--- config.mk ---
export PLATFORM = asap7
export DESIGN_NAME = cr16_control_fsm
export DESIGN_NICKNAME = d
export VERILOG_FILES = /design/src/rtl/cr16_pkg.sv /design/src/rtl/cr16_cond_eval.sv /design/src/rtl/cr16_control_fsm.sv
export SDC_FILE = /design/constraint.sdc
export NUM_CORES = 1
export LEC_CHECK = 0
export BUFFER_PORTS_ARGS = -buffer_cell BUFx3_ASAP7_75t_R
export CORE_MARGIN = 3
export CORE_UTILIZATION = 28
export CORNER = BC
export DETAILED_ROUTE_END_ITERATION = 8
export HOLD_SLACK_MARGIN = 3.0
export MAX_ROUTING_LAYER = M5
export PLACE_DENSITY_LB_ADDON = 0.12
export SYNTH_ARGS = -nofsm -noshare
export SYNTH_HDL_FRONTEND = slang
export SYNTH_HIERARCHICAL = 1
export SYNTH_MINIMUM_KEEP_SIZE = 0
export SYNTH_SLANG_ARGS = --single-unit
--- constraint.sdc ---
# times in ps, capacitances in fF
create_clock -name clk_i -period 340 [get_ports clk_i]
set_input_delay 17 -clock clk_i [delete_from_list [all_inputs] [get_ports clk_i]]
set_output_delay 17 -clock clk_i [all_outputs]
set_load 5 [all_outputs]
--- src/rtl/cr16_pkg.sv ---
// Shared CR16 control definitions: FSM states, instruction classes, opcode/extension codes,
// condition codes, flag bit positions and the PC/writeback mux encodings.
package cr16_pkg;

  typedef enum logic [3:0] {
    S_FETCH, S_DECODE, S_EXEC, S_LD_ADDR, S_LD_WB, S_STORE, S_BRANCH, S_JUMP, S_HALT
  } state_e;

  typedef enum logic [2:0] {
    CLASS_RR, CLASS_IMM, CLASS_LOAD, CLASS_STOR, CLASS_JAL, CLASS_JCOND, CLASS_BCOND
  } instr_class_e;

  localparam logic [3:0] CLS_RR    = 4'b0000;
  localparam logic [3:0] CLS_EXT   = 4'b0100;
  localparam logic [3:0] CLS_BCOND = 4'b1100;

  localparam logic [3:0] EXT_LOAD  = 4'b0000;
  localparam logic [3:0] EXT_STOR  = 4'b0100;
  localparam logic [3:0] EXT_JAL   = 4'b1000;
  localparam logic [3:0] EXT_JCOND = 4'b1100;

  localparam logic [3:0] OP_NOP = 4'b0000;
  localparam logic [3:0] OP_CMP = 4'b1011;

  localparam logic [3:0] COND_EQ = 4'd0;
  localparam logic [3:0] COND_NE = 4'd1;
  localparam logic [3:0] COND_CS = 4'd2;
  localparam logic [3:0] COND_CC = 4'd3;
  localparam logic [3:0] COND_HI = 4'd4;
  localparam logic [3:0] COND_LS = 4'd5;
  localparam logic [3:0] COND_GT = 4'd6;
  localparam logic [3:0] COND_LE = 4'd7;
  localparam logic [3:0] COND_FS = 4'd8;
  localparam logic [3:0] COND_FC = 4'd9;
  localparam logic [3:0] COND_LO = 4'd10;
  localparam logic [3:0] COND_HS = 4'd11;
  localparam logic [3:0] COND_LT = 4'd12;
  localparam logic [3:0] COND_GE = 4'd13;
  localparam logic [3:0] COND_UC = 4'd14;
  localparam logic [3:0] COND_NV = 4'd15;

  localparam int FLAG_N = 4;
  localparam int FLAG_Z = 3;
  localparam int FLAG_F = 2;
  localparam int FLAG_L = 1;
  localparam int FLAG_C = 0;

  localparam logic [1:0] PC_SEL_INC  = 2'b00;
  localparam logic [1:0] PC_SEL_DISP = 2'b01;
  localparam logic [1:0] PC_SEL_REG  = 2'b10;

  localparam logic [1:0] WB_SEL_ALU  = 2'b00;
  localparam logic [1:0] WB_SEL_MEM  = 2'b01;
  localparam logic [1:0] WB_SEL_LINK = 2'b10;

  // Unrecognised extension codes under 0100 fall back to the immediate ALU class.
  function automatic instr_class_e decodeClass(input logic [3:0] top, input logic [3:0] ext);
    case (top)
      CLS_RR:    return CLASS_RR;
      CLS_BCOND: return CLASS_BCOND;
      CLS_EXT: begin
        case (ext)
          EXT_LOAD:  return CLASS_LOAD;
          EXT_STOR:  return CLASS_STOR;
          EXT_JAL:   return CLASS_JAL;
          EXT_JCOND: return CLASS_JCOND;
          default:   return CLASS_IMM;
        endcase
      end
      default:   return CLASS_IMM;
    endcase
  endfunction

endpackage

--- src/rtl/cr16_cond_eval.sv ---
// Evaluates a CR16 condition code against the {N,Z,F,L,C} flag vector.
module cr16_cond_eval
  import cr16_pkg::*;
(
  input  logic [3:0] cond_i,
  input  logic [4:0] flags_i,
  output logic       taken_o
);

  logic n, z, f, l, c;

  assign n = flags_i[FLAG_N];
  assign z = flags_i[FLAG_Z];
  assign f = flags_i[FLAG_F];
  assign l = flags_i[FLAG_L];
  assign c = flags_i[FLAG_C];

  always_comb begin
    taken_o = 1'b0;
    case (cond_i)
      COND_EQ: taken_o = z;
      COND_NE: taken_o = !z;
      COND_CS: taken_o = c;
      COND_CC: taken_o = !c;
      COND_HI: taken_o = l;
      COND_LS: taken_o = !l;
      COND_GT: taken_o = n;
      COND_LE: taken_o = !n;
      COND_FS: taken_o = f;
      COND_FC: taken_o = !f;
      COND_LO: taken_o = !l && !z;
      COND_HS: taken_o = l || z;
      COND_LT: taken_o = !n && !z;
      COND_GE: taken_o = n || z;
      COND_UC: taken_o = 1'b1;
      COND_NV: taken_o = 1'b0;
    endcase
  end

endmodule

--- src/rtl/cr16_control_fsm.sv ---
// Multicycle CR16 control FSM: fetch/decode/execute sequencing with memory wait states,
// branch/jump resolution and an optional retired-instruction halt limit.
module cr16_control_fsm
  import cr16_pkg::*;
#(
  parameter int NREGS      = 16,
  parameter int DATA_W     = 16,
  parameter int HALT_AFTER = 0,
  parameter int CNT_W      = 16,
  localparam int RIDX_W    = $clog2(NREGS)
) (
  input  logic              clk_i,
  input  logic              rst_ni,
  input  logic [15:0]       instr_i,
  input  logic [4:0]        flags_i,
  input  logic              mem_ready_i,
  output logic              ir_en_o,
  output logic              pc_en_o,
  output logic [1:0]        pc_sel_o,
  output logic              addr_sel_o,
  output logic              mem_we_o,
  output logic              reg_we_o,
  output logic [NREGS-1:0]  reg_en_o,
  output logic [1:0]        wb_sel_o,
  output logic [RIDX_W-1:0] rsrc_o,
  output logic [RIDX_W-1:0] rdest_o,
  output logic [3:0]        op_o,
  output logic              imm_en_o,
  output logic [7:0]        imm8_o,
  output logic [DATA_W-1:0] disp_o,
  output logic              halted_o,
  output logic [CNT_W-1:0]  retired_o
);

  state_e            state_q, state_d;
  logic [15:0]       ir_q, ir_d;
  logic [CNT_W-1:0]  retired_q, retired_d;

  instr_class_e      irClass, newClass;
  logic [3:0]        aluOp;
  logic              condTaken;
  logic              inExecute;
  logic [CNT_W-1:0]  retiredInc;
  logic              haltHit;

  cr16_cond_eval u_cond_eval (
    .cond_i  (ir_q[11:8]),
    .flags_i (flags_i),
    .taken_o (condTaken)
  );

  assign irClass    = decodeClass(ir_q[15:12], ir_q[7:4]);
  assign newClass   = decodeClass(instr_i[15:12], instr_i[7:4]);
  assign retiredInc = retired_q + CNT_W'(1);
  assign haltHit    = (HALT_AFTER != 0) && (retiredInc == CNT_W'(HALT_AFTER));
  assign inExecute  = state_q inside {S_EXEC, S_LD_ADDR, S_LD_WB, S_STORE, S_BRANCH, S_JUMP};
  assign retired_o  = retired_q;

  always_comb begin
    aluOp = OP_NOP;
    if (irClass == CLASS_RR)       aluOp = ir_q[7:4];
    else if (irClass == CLASS_IMM) aluOp = ir_q[15:12];
  end

  always_ff @(posedge clk_i or negedge rst_ni) begin
    if (!rst_ni) begin
      state_q   <= S_FETCH;
      ir_q      <= '0;
      retired_q <= '0;
    end else begin
      state_q   <= state_d;
      ir_q      <= ir_d;
      retired_q <= retired_d;
    end
  end

  always_comb begin
    state_d    = state_q;
    ir_d       = ir_q;
    retired_d  = retired_q;
    ir_en_o    = 1'b0;
    pc_en_o    = 1'b0;
    pc_sel_o   = PC_SEL_INC;
    addr_sel_o = 1'b0;
    mem_we_o   = 1'b0;
    reg_we_o   = 1'b0;
    reg_en_o   = '0;
    wb_sel_o   = WB_SEL_ALU;
    rsrc_o     = '0;
    rdest_o    = '0;
    op_o       = '0;
    imm_en_o   = 1'b0;
    imm8_o     = '0;
    disp_o     = '0;
    halted_o   = 1'b0;

    // Instruction fields only appear while an instruction is executing, so idle states stay quiet.
    if (inExecute) begin
      rsrc_o   = ir_q[RIDX_W-1:0];
      rdest_o  = ir_q[8 +: RIDX_W];
      op_o     = aluOp;
      imm_en_o = (irClass == CLASS_IMM);
      imm8_o   = ir_q[7:0];
      disp_o   = DATA_W'($signed(ir_q[7:0]));
    end

    case (state_q)
      S_FETCH: begin
        if (mem_ready_i) state_d = S_DECODE;
      end
      S_DECODE: begin
        ir_en_o = 1'b1;
        ir_d    = instr_i;
        case (newClass)
          CLASS_LOAD:              state_d = S_LD_ADDR;
          CLASS_STOR:              state_d = S_STORE;
          CLASS_BCOND:             state_d = S_BRANCH;
          CLASS_JAL, CLASS_JCOND:  state_d = S_JUMP;
          default:                 state_d = S_EXEC;
        endcase
      end
      S_EXEC: begin
        pc_en_o  = 1'b1;
        reg_we_o = (aluOp != OP_CMP) && (aluOp != OP_NOP);
      end
      S_LD_ADDR: begin
        addr_sel_o = 1'b1;
        if (mem_ready_i) state_d = S_LD_WB;
      end
      S_LD_WB: begin
        wb_sel_o = WB_SEL_MEM;
        reg_we_o = 1'b1;
        pc_en_o  = 1'b1;
      end
      S_STORE: begin
        addr_sel_o = 1'b1;
        mem_we_o   = 1'b1;
        pc_en_o    = mem_ready_i;
      end
      S_BRANCH: begin
        pc_en_o  = 1'b1;
        pc_sel_o = condTaken ? PC_SEL_DISP : PC_SEL_INC;
      end
      S_JUMP: begin
        pc_en_o = 1'b1;
        if (irClass == CLASS_JAL) begin
          pc_sel_o = PC_SEL_REG;
          reg_we_o = 1'b1;
          wb_sel_o = WB_SEL_LINK;
        end else begin
          pc_sel_o = condTaken ? PC_SEL_REG : PC_SEL_INC;
        end
      end
      S_HALT: begin
        halted_o = 1'b1;
      end
      default: begin
        state_d = S_FETCH;
      end
    endcase

    // Every PC update retires one instruction and decides between the next fetch and halting.
    if (pc_en_o) begin
      retired_d = retiredInc;
      state_d   = haltHit ? S_HALT : S_FETCH;
    end

    if (reg_we_o) reg_en_o = NREGS'(1) << rdest_o;
  end

endmodule
# == Yosys cells after proc, flatten, opt, wreduce, memory -nomap -nowiden ==
# Cells that the tools add are included.
# Widths: inputs -> output; s select.
# classes
addsub,1
mux,32
n_eq_ne,44
shift,1
n_reduce_logical,24
# ops
operator,n
$eq 4x4->1 const B,15
$eq 4x3->1 const B,12
$pmux 3 s4,3
$mux 16,2
$mux 4,8
$logic_not 4->1,6
$pmux 3 s3,2
$add 16x1->16 const B,1
$eq 4x2->1 const B,4
$pmux 1 s16,1
$pmux 4 s4,1
$shl 1x4->16 const A,1
$eq 3x3->1 const B,4
$eq 4x1->1 const B,2
$mux 8,1
$pmux 2 s2,2
$mux 1,7
$eq 3x2->1 const B,2
$mux 2,3
$ne 3x3->1 const B,2
$reduce_bool 6->1,1
$reduce_or 6->1,1
$logic_not 1->1,5
$ne 4x4->1 const B,1
other kinds (11),15
# totals
register_bits,36
wordCells,105
input_bits,24

# == Logic depth before layout (Yosys ltp) ==
# Gate-level depths: netlist (run 1).
# logic_depth
depth_word,10
ltp_mapped,10
ltp_nobuf,8

# == Modules after synthesis ==
# The synthesis (run 1) kept the hierarchy.
# modules_own_cells
module,cells_each,n_inst,seq_area_each_um2,area_per_inst_um2
cr16_control_fsm,265,1,13.268,33.913
cr16_cond_eval,31,1,0.000,3.164

# == Worst setup path before layout (run 1) ==
# OpenSTA, ideal clock, no wires.
# synth_path
kind,register to register
startpoint,register state_q[0]
endpoint,register retired_q[15] (netlist: retired_o[15])
stages_incl_launch_ff,9
arrival_ps,227.3
n_path_buf,2
slack_ps,97.1
synth_period_minus_slack_ps,242.9
cell_sequence,DFFASRHQNx1 BUFx6f INVx3 OA21x2 OR5x1 BUFx6f OR5x1 OR5x1 XNOR2x1
# synth_between
elab_chain_len,3
elab_cells_between_ends,7
classes_between,eq/ne: 5; mux: 1; reduce/logical: 1
# synth_lines
item,line,text
start: declaration,cr16_control_fsm.sv:35,"state_e state_q, state_d;"
start signal: assignment,cr16_control_fsm.sv:71,state_q <= state_d;
$eq 4x2->1 / $eq 4x3->1 (equally long branches),cr16_control_fsm.sv:107,case (state_q)
$reduce_or 4->1 (no line),--,
$pmux 1 s2 (*),cr16_control_fsm.sv:107,
end signal: assignment,cr16_control_fsm.sv:73,retired_q <= retired_d;
end: declaration,cr16_control_fsm.sv:37,"logic [CNT_W-1:0] retired_q, retired_d;"
# Every way passes the cells marked *; elsewhere a longest branch is shown, timed or not.
# A chain may end at the register's enable or synchronous reset.

# == Final worst setup path (run 1) ==
# layout_path
startpoint,register ir_q[10]
endpoint,output port pc_sel_o[1]
# layout_between
elab_chain_len,5
elab_cells_between_ends,20
classes_between,eq/ne: 15; mux: 4; reduce/logical: 1
# layout_lines
item,line,text
start: declaration,cr16_control_fsm.sv:36,"logic [15:0] ir_q, ir_d;"
start signal: assignment,cr16_control_fsm.sv:72,ir_q <= ir_d;
$eq 4x4->1 (tied with other cells),cr16_cond_eval.sv:20,case (cond_i)
$pmux 1 s16 (*),cr16_cond_eval.sv:20,
net condTaken,cr16_control_fsm.sv:41,logic condTaken;
$mux 2 (*),cr16_control_fsm.sv:151,pc_sel_o = condTaken ? PC_SEL_REG : PC_SEL_INC;
$mux 2 (*),cr16_control_fsm.sv:146,if (irClass == CLASS_JAL) begin
$pmux 2 s2 (*),cr16_control_fsm.sv:107,
end: declaration,cr16_control_fsm.sv:19,"output logic [1:0] pc_sel_o,"
# The timed path passes the listed nets; every way through them passes the cells marked *.

==> impl_metrics.csv, run 1 <==
group,metric,value,unit
yosys,synth.yosys.seq_area_share,35.8,%
cells_and_area,instances_no_fill,520,
setup_path,ff2ff_path_depth,6,
setup_path,endpoint_kind,"primary output",
global_routing,grt_pass1_wl,1610,µm
timing,hold_slack,10.1,ps
timing,tightest_slew,124,ps
global_routing,overflow,0,
yosys,synth_cells,296,
clocking,clock_sinks,35,
timing,clock_skew,2.01,ps
power_and_ir_drop,power_density,24500,nW/µm²
route,routed_wl,1070,µm
hold_path,hold_end,"ir_q[3]",
hold_path,hold_class,"input port to flip-flop",
placement,post-place-cells,477,
setup_path,worst-path-buf-inv,3,
setup_path,crit_top_cell,"INVx1",
power_and_ir_drop,ir_worst_vdd,0.00437,V
timing,setup_viol,0,
route,postRouteAntennaNets,0,
clocking,ctsRootBufferMaster,"BUFx4",
hold_path,holdPathStages,4,
setup_path,crit-reg2reg-capture,"retired_o[15]",
yosys,syn_avg_cell_area,0.125,µm²
route,viasPerCell,5.79,
yosys,ys.flop_type,"DFFASRHQNx1",
cells_and_area,layout.nets,461,
cells_and_area,drive_gt1_share,47.3,%
hold_path,hp-start,"instr_i[3]",
route,drtIter0Drc,32,
cells_and_area,area_delta_synth_final,35.4,%
route,wl_m4,147,µm
yosys,yosysTopAreaCell,"DFFASRHQNx1",
cells_and_area,utilization,39.6,%
setup_path,r2r-start,"state_q[0]",
setup_path,cp.arrival,309,ps
timing,rsz0062_at_grt,"false",
route,drt-wirelength-per-cell,2.06,µm
clocking,insertion_delay,41,ps
global_routing,grt_pass1_vias,2876,
clocking,ctsResizeCount,0,
clocking,cts_setup_buffers,0,
route,highest_layer,"M5",
timing,slew_viol_final,0,
clocking,path_clk_slew,16,ps
setup_path,critical_path.cell_chain,"INVx1, INVx1, AO21x1, OA211x2, OR4x1, AO21x2, AND3x1, OR2x2, BUFx3",
setup_path,slowest_delay,63,ps
cells_and_area,antenna_cells,0,
placement,dp_hpwl,873,µm
placement,routabilityCongestion,0.574,
floorplan,dieArea,306,µm²
yosys,synth.top_cell.area_share,35.8,%
setup_path,r2r_slack,63,ps
job,maxCapViolations,0,
floorplan,start_util,29.3,%
setup_path,critical_path.top_delay_family,"buffers and inverters",
route,drc_errors,0,
outcome,status,"complete, no violations",
setup_path,crit_fanout,13,
setup_path,crit_type,"flip-flop to primary output",
cells_and_area,layout_common_cells,"102 x BUFx3, 40 x INVx1, 37 x BUFx2",
floorplan,fp.dieW,17.5,µm
clocking,postCtsHoldBufs,35,
timing,period_share,95.9,%
cells_and_area,final_common_cell,"BUFx3",
timing,relSlewSlack,61.3,%
setup_path,cp_num_cells,9,
global_routing,grt_max_degree,36,
clocking,cts.path.max_buffers,2,
placement,post_dp_cell_area,46.8,µm²
yosys,synth.area.top_cells,"DFFASRHQNx1 36%, NOR2x1 8.0%, BUFx2 6.5%",
global_routing,grt_use_total,5.40,%
yosys,syn_area,37.1,µm²
clocking,cts_tree,"done",
route,wl_m2,399,µm
route,dr_wl_m3,460,µm
setup_path,start_kind,"flip-flop",
placement,port_buffers,101,
yosys,synth.distinct_cells,35,
clocking,cts_made_buffers,5,
timing,finalHoldViolations,0,
yosys,synth_warnings,33,
clocking,cts_max_level,2,
yosys,ys_seq_elements,35,
floorplan,ioPinCount,103,
floorplan,die_h,17.5,µm
floorplan,row_count,41,
cells_and_area,final_area,50.2,µm²
power_and_ir_drop,p_leak,28.7,nW
floorplan,core,127,µm²
timing,tns,0,ps
timing,fin_crit,326,ps
route,routed-via-count,3010,
yosys,async_reset_ff_share,100,%
timing,fmax,3070,MHz
setup_path,crit_slowest_cell,"DFFASRHQNx1",
route,drt-pass1-iter-count,4,
setup_path,worstPathRequired,323,ps
==> flip-flops by register name (all words and copies together), names as in the netlist <==
signal,cells
state_q,3
retired_o,16
ir_q,16
==> Yosys cell counts (all sizes together), types with 3 or more instances <==
cell and n:
OA21 9, OR4 6, BUF 37, XNOR2 11, DFFASRHQN 35, OAI21 9
NOR2 34, OA211 9, OR2 3, OR5 6, OR3 8, INV 41
AOI21 3, NAND2 7, AND3 4, AND2 22, AO21 25, AND4 14
AO32 3
==> worst register-to-register path, delay by kind of cell, from the launching register on <==
kind	cells	stage delay, ps
simple gates	5	189
flops	1	66
xor+xnor	1	10
==> where the power goes <==
group | leakage (nW) | total [mW] | internal [mW] | switching [mW]
registers | 4.06 | 0.327 | 0.230 | 0.0969
clock network | 0.696 | 0.115 | 0.0624 | 0.0522
logic | 24.0 | 0.789 | 0.346 | 0.444
total | 28.7 | 1.23 | 0.638 | 0.593
==> metrics by stage <==
| stage | setup slack [ps] | power (mW) |
|---|---|---|
| floorplan | 97.1 | 0.978 |
| global placement | 65.5 | 1.12 |
| detailed placement | 62.3 | 1.12 |
| CTS | 15.9 | 1.25 |
| global route | 4.34 | 1.29 |
| finish | 13.8 | 1.23 |
==> cell families (layout without fill, tap and decap cells) <==
group | after synthesis | count (layout) | synth area share [%]
simple gates | 106 | 106 | 26.8
buf+inv | 78 | 186 | 13.3
compound gates | 63 | 63 | 18.6
flops | 35 | 35 | 35.8
xor+xnor | 12 | 12 | 5.27
other cells | 2 | 36 | 0.236
==> layout make-up <==
type                       instances  area [µm²]
tie                               36        1.57
tap                               82        2.39
fill                             697        76.5
sequential                        35        13.3
clock buffer                       8       0.889
inverter                          41        1.82
multi-input combinational        181        18.8
timing repair buffer             137        11.5
==> worst max-delay path by stage <==
stage,start,to,slack [ps]
after floorplan,state_q[0],retired_o[15],97
after global placement,ir_q[8],pc_sel_o[1],66
after detailed placement,ir_q[10],pc_sel_o[1],62
after CTS,ir_q[10],pc_sel_o[1],16
after global routing,ir_q[10],pc_sel_o[1],4
final,ir_q[10],pc_sel_o[1],14
==> layer usage <==
metal  vias to the layer above  GRT usage, %
M7                           -             -
M6                           0             -
M5                           0          1.31
M4                          63          2.70
M3                         164          7.58
M2                        1575          8.80
M1                        1208             -
No activity file was read; power rests on OpenSTA's default activity.
==> run 2: changes to the inputs <==
Settings changed: CORE_ASPECT_RATIO from default to 1.4, SKIP_LAST_GASP from default to 1.
==> run 2 against run 1 <==
Compared with the run above:
- sequential share of layout area shrank 0.27 points
- flip-flop and latch count did not move
- combinational power hardly changed
==> impl_metrics.csv, run 2 (synthesis gave the netlist of run 1 again) <==
group,metric,value,unit
route,drc_errors,0,
placement,routabilityCongestion,0.578,
power_and_ir_drop,ir_worst_vdd,0.00461,V
setup_path,start_kind,"flip-flop",
cells_and_area,layout.nets,461,
hold_path,hold_class,"input port to flip-flop",
timing,clock_skew,2.30,ps
global_routing,grt_use_total,5.45,%
outcome,status,"complete, no violations",
timing,setup_viol,0,
power_and_ir_drop,p_seq_share,26.8,%
cells_and_area,antenna_cells,0,
route,routed_wl,1090,µm
cells_and_area,drive_gt1_share,47.3,%
setup_path,r2r_slack,62,ps
setup_path,ff2ff_path_depth,6,
timing,slew_viol_final,0,
floorplan,start_util,29.0,%
global_routing,grt_max_degree,36,
setup_path,endpoint_kind,"primary output",
clocking,insertion_delay,41,ps
route,postRouteAntennaNets,0,
timing,tns,0,ps
timing,relSlewSlack,60.2,%
timing,fmax,3080,MHz
clocking,cts_made_buffers,5,
floorplan,ioPinCount,103,
power_and_ir_drop,p_int,0.642,mW
setup_path,crit_fanout,13,
clocking,cts_max_level,2,
floorplan,row_count,49,
job,maxCapViolations,0,
clocking,cts_tree,"done",
cells_and_area,layout_common_cells,"102 x BUFx3, 40 x INVx1, 36 x BUFx2",
route,drtIter0Drc,80,
power_and_ir_drop,p_clk_share,9.6,%
setup_path,r2r-start,"state_q[0]",
floorplan,die_h,19.6,µm
setup_path,crit_type,"flip-flop to primary output",
cells_and_area,utilization,39.7,%
global_routing,grt_pass1_wl,1640,µm
route,drt-pass1-iter-count,2,
floorplan,fp.dieW,15.7,µm
hold_path,hp-start,"instr_i[2]",
setup_path,crit-reg2reg-capture,"retired_o[15]",
clocking,path_clk_slew,16,ps
clocking,clock_sinks,35,
placement,post_dp_cell_area,47.2,µm²
route,viasPerCell,5.68,
setup_path,worstPathRequired,323,ps
placement,dp_hpwl,895,µm
power_and_ir_drop,p_leak,28.8,nW
clocking,ctsRootBufferMaster,"BUFx4",
global_routing,grt_pass1_vias,2857,
setup_path,cp.arrival,308,ps
power_and_ir_drop,sw_frac_of_total,48.1,%
timing,fin_ws,15.2,ps
floorplan,core,128,µm²
timing,fin_crit,325,ps
power_and_ir_drop,power_density,24400,nW/µm²
clocking,cts.path.max_buffers,2,
power_and_ir_drop,combPwrFrac,63.6,%
timing,finalHoldViolations,0,
placement,post-place-cells,493,
timing,rsz0062_at_grt,"false",
cells_and_area,final_common_cell,"BUFx3",
hold_path,hold_end,"ir_q[2]",
route,drt-wirelength-per-cell,2.04,µm
route,routed-via-count,3043,
hold_path,holdPathStages,4,
placement,port_buffers,101,
cells_and_area,instances_no_fill,536,
clocking,cts_setup_buffers,0,
timing,period_share,95.5,%
power_and_ir_drop,p_sw,0.594,mW
global_routing,overflow,0,
timing,tightest_slew,127,ps
placement,place_ws,60.8,ps
cells_and_area,area_delta_synth_final,36.8,%
cells_and_area,final_area,50.7,µm²
floorplan,dieArea,308,µm²
==> run 2: cell types whose count changed in the layout (fill, tap and decap cells not counted) <==
cell    previous run  this run
BUFx12             1         0
BUFx2             37        36
BUFx8              0         2
==> run 2: how the worst max path moves through the flow <==
stage,from,end,slack [ps]
after floorplan,state_q[0],retired_o[15],97
after global placement,ir_q[10],pc_sel_o[1],64
after detailed placement,ir_q[10],pc_sel_o[1],61
after CTS,ir_q[10],pc_sel_o[1],13
after global routing,ir_q[10],pc_sel_o[1],0.2
final,ir_q[10],pc_sel_o[1],15
==> run 2: layer usage <==
layer  track usage [%]  routed length, µm  share of wire, %  up-vias
M7                   -                  0                 0        -
M6                   -                  0                 0        0
M5                1.52                 62               5.7        0
M4                2.20                113                10       52
M3                8.26                514                47      136
M2                8.45                404                37     1646
M1                   -                  -                 -     1209
==> run 2: critical path, cell delays in order, from the launching register on <==
cell and delay [ps]:
DFFASRHQNx1 64, INVx1 45, INVx1 21, AO21x1 20
OA211x2 25, OR4x1 26, AO21x2 19, AND3x1 12
OR2x2 16, BUFx3 16
==> run 2: repair_timing <==
| action | in CTS | in global routing |
|---|---|---|
| gates resized for setup | 0 | 0 |
| hold buffers | 35 | 0 |
| endpoints found under the hold margin | 54 | 0 |
==> run 2: area by class of cell <==
cell class | count | area, µm²
clock buffers | 8 | 0.933
fillers | 711 | 77.2
inverters | 41 | 1.82
multi-input cells | 181 | 18.8
flip-flops and latches | 35 | 13.3
well taps | 98 | 2.86
tie cells | 36 | 1.57
repair buffers | 137 | 11.5
==> run 2: per-stage QoR <==
| stage | hold WS (ps) | power [mW] |
|---|---|---|
| 6_report | 9.92 | 1.24 |
| 5_1_grt | 7.97 | 1.29 |
| 4_1_cts | 8.68 | 1.25 |
| 3_5_place_dp | 30.3 | 1.12 |
| 3_3_place_gp | 30.3 | 1.12 |
| 2_1_floorplan | 0.0965 | 0.978 |
==> run 2: power by group through the flow <==
stage                     Sequential [mW]  Clock (mW)  Combinational (mW)
after floorplan                     0.285           0               0.693
after global placement              0.334           0               0.788
after detailed placement            0.334           0               0.790
after CTS                           0.331       0.122               0.801
after global routing                0.338       0.126               0.827
final                               0.331       0.119               0.786
==> run 3: changes to the inputs <==
Settings changed: BUFFER_PORTS_ARGS -buffer_cell BUFx3_ASAP7_75t_R to default, CTS_BUF_LIST from default to BUFx16f_ASAP7_75t_R, DONT_BUFFER_PORTS from default to 1.
==> run 3 against run 2 <==
Compared with the run above:
- count of clock-buffer cells in the layout down 3
- non-clock buffer count decreased by 102
- die area stayed put
- setup slack better by 21 ps
- cell count shrank 19%
- maximum frequency up 6.8%
- register-to-register slack gained 18 ps
- combinational power fell by 13%
- utilization decreased by 6.4 points
==> impl_metrics.csv, run 3 (synthesis gave the netlist of run 1 again) <==
group,metric,value,unit
outcome,status,"complete, no violations",
setup_path,crit_slowest_cell,"DFFASRHQNx1",
power_and_ir_drop,power_density,28500,nW/µm²
global_routing,grt_use_total,4.93,%
setup_path,worstPathRequired,323,ps
timing,finalHoldViolations,0,
timing,clock_skew,1.61,ps
route,routed_wl,1030,µm
timing,tightest_slew,174,ps
setup_path,crit_top_cell,"INVx1",
job,maxCapViolations,0,
setup_path,r2r_slack,80,ps
clocking,path_clk_slew,8,ps
floorplan,fp.dieW,15.7,µm
cells_and_area,instances_no_fill,432,
placement,port_buffers,0,
route,viasPerCell,6.09,
timing,period_share,89.5,%
power_and_ir_drop,p_total,1.21,mW
setup_path,endpoint_kind,"primary output",
setup_path,start_kind,"flip-flop",
global_routing,overflow,0,
cells_and_area,drive_gt1_share,30.5,%
cells_and_area,layout.nets,359,
floorplan,row_count,49,
route,drt-wirelength-per-cell,2.38,µm
global_routing,grt_pass1_wl,1450,µm
hold_path,hold_class,"input port to async pin",
floorplan,die_h,19.6,µm
setup_path,critical_path.cell_chain,"INVx1, INVx1, AO21x1, OA211x2, OR4x1, AO21x2, AND3x1, OR2x2",
clocking,cts_tree,"done",
cells_and_area,final_common_cell,"INVx1",
route,drc_errors,0,
setup_path,crit-reg2reg-capture,"ir_q[10]",
clocking,ctsRootBufferMaster,"BUFx16f",
cells_and_area,antenna_cells,0,
setup_path,cp.arrival,287,ps
clocking,cts_made_buffers,5,
timing,tns,0,ps
cells_and_area,fillers,665,
power_and_ir_drop,p_leak,20.8,nW
route,routed-via-count,2633,
floorplan,ioPinCount,103,
timing,fin_crit,304,ps
route,wl_m4,139,µm
route,drt-pass1-iter-count,3,
setup_path,slowest_delay,61,ps
cells_and_area,layout_common_cells,"41 x INVx1, 35 x DFFASRHQNx1, 35 x TIEHIx1",
route,postRouteAntennaNets,0,
setup_path,crit_fanout,13,
clocking,insertion_delay,32,ps
timing,relSlewSlack,45.7,%
timing,fmax,3290,MHz
clocking,cts_max_level,2,
floorplan,core,128,µm²
cells_and_area,area_delta_synth_final,14.7,%
route,drtIter0Drc,151,
clocking,cts.path.max_buffers,2,
timing,setup_viol,0,
route,dr_wl_m3,472,µm
placement,routabilityCongestion,0.555,
route,highest_layer,"M5",
placement,dp_hpwl,795,µm
route,wl_m2,354,µm
floorplan,start_util,29.0,%
setup_path,critPathLaunch,"ir_q[10]",
power_and_ir_drop,ir_worst_vdd,0.00760,V
global_routing,grt_pass1_vias,2371,
setup_path,r2r-start,"state_q[2]",
timing,slew_viol_final,0,
clocking,clock_sinks,35,
floorplan,dieArea,308,µm²
timing,rsz0062_at_grt,"false",
setup_path,crit_type,"flip-flop to primary output",
setup_path,ff2ff_path_depth,5,
global_routing,grt_max_degree,36,
placement,post-place-cells,392,
-- run 3: cell count changes in the layout (fill, tap and decap cells not counted) --
cell,previous run,this run
BUFx16f,0,5
BUFx2,36,34
BUFx3,102,1
BUFx4,5,0
BUFx8,2,0
INVx1,40,41
-- run 3: critical path: cells and delay by family, from the launching register on --
kind                   cells  cell delay, ps
AO/OA/AOI/OAI              3              64
buffers and inverters      2              67
AND/OR/NAND/NOR            3              60
flip-flops                 1              61
-- run 3: worst max-delay path by stage --
stage	endpoint	slack [ps]	depth (start not counted)
6_report	pc_sel_o[1]	36	8
5_1_grt	pc_sel_o[1]	27	8
4_1_cts	pc_sel_o[1]	36	8
3_5_place_dp	pc_sel_o[1]	72	8
3_3_place_gp	pc_sel_o[1]	75	7
2_1_floorplan	retired_o[15]	97	8
-- run 3: final cells by class --
class	count	area, µm²	area share [%]
well taps	98	2.86	6.72
tie cells	36	1.57	3.70
multi-input cells	181	18.8	44.2
clock inverters	1	0.0437	0.103
flip-flops and latches	35	13.3	31.2
inverters	41	1.82	4.29
clock buffers	5	1.60	3.77
repair buffers	35	2.57	6.03
-- run 3: power by group --
group	leakage (nW)	switching, mW	internal [mW]
registers	4.06	0.101	0.232
logic	15.1	0.419	0.264
clock network	1.65	0.0635	0.134
-- run 3: routing by layer --
metal,global-route usage [%],up-vias
M7,-,-
M3,7.27,151
M6,-,0
M2,7.13,1428
M5,1.52,0
M1,-,1002
M4,2.70,52
-- run 3: repair_timing --
action	4_1_cts	5_1_grt
hold buffers	34	0
hold endpoints to repair	54	0
setup buffers	0	0
gates resized for setup	0	0
-- run 3: per-stage QoR --
stage | area (µm²) | utilization (%) | setup slack (ps) | hold slack, ps
floorplan | 38.6 | - | 97.1 | 0.0965
global placement | 38.4 | 30.0 | 74.6 | 3.32
detailed placement | 38.4 | 30.0 | 71.7 | 3.30
CTS | 42.5 | 33.3 | 36.3 | 9.10
global route | 42.5 | 33.3 | 27.0 | 8.64
finish | 42.5 | 33.3 | 35.8 | 5.23
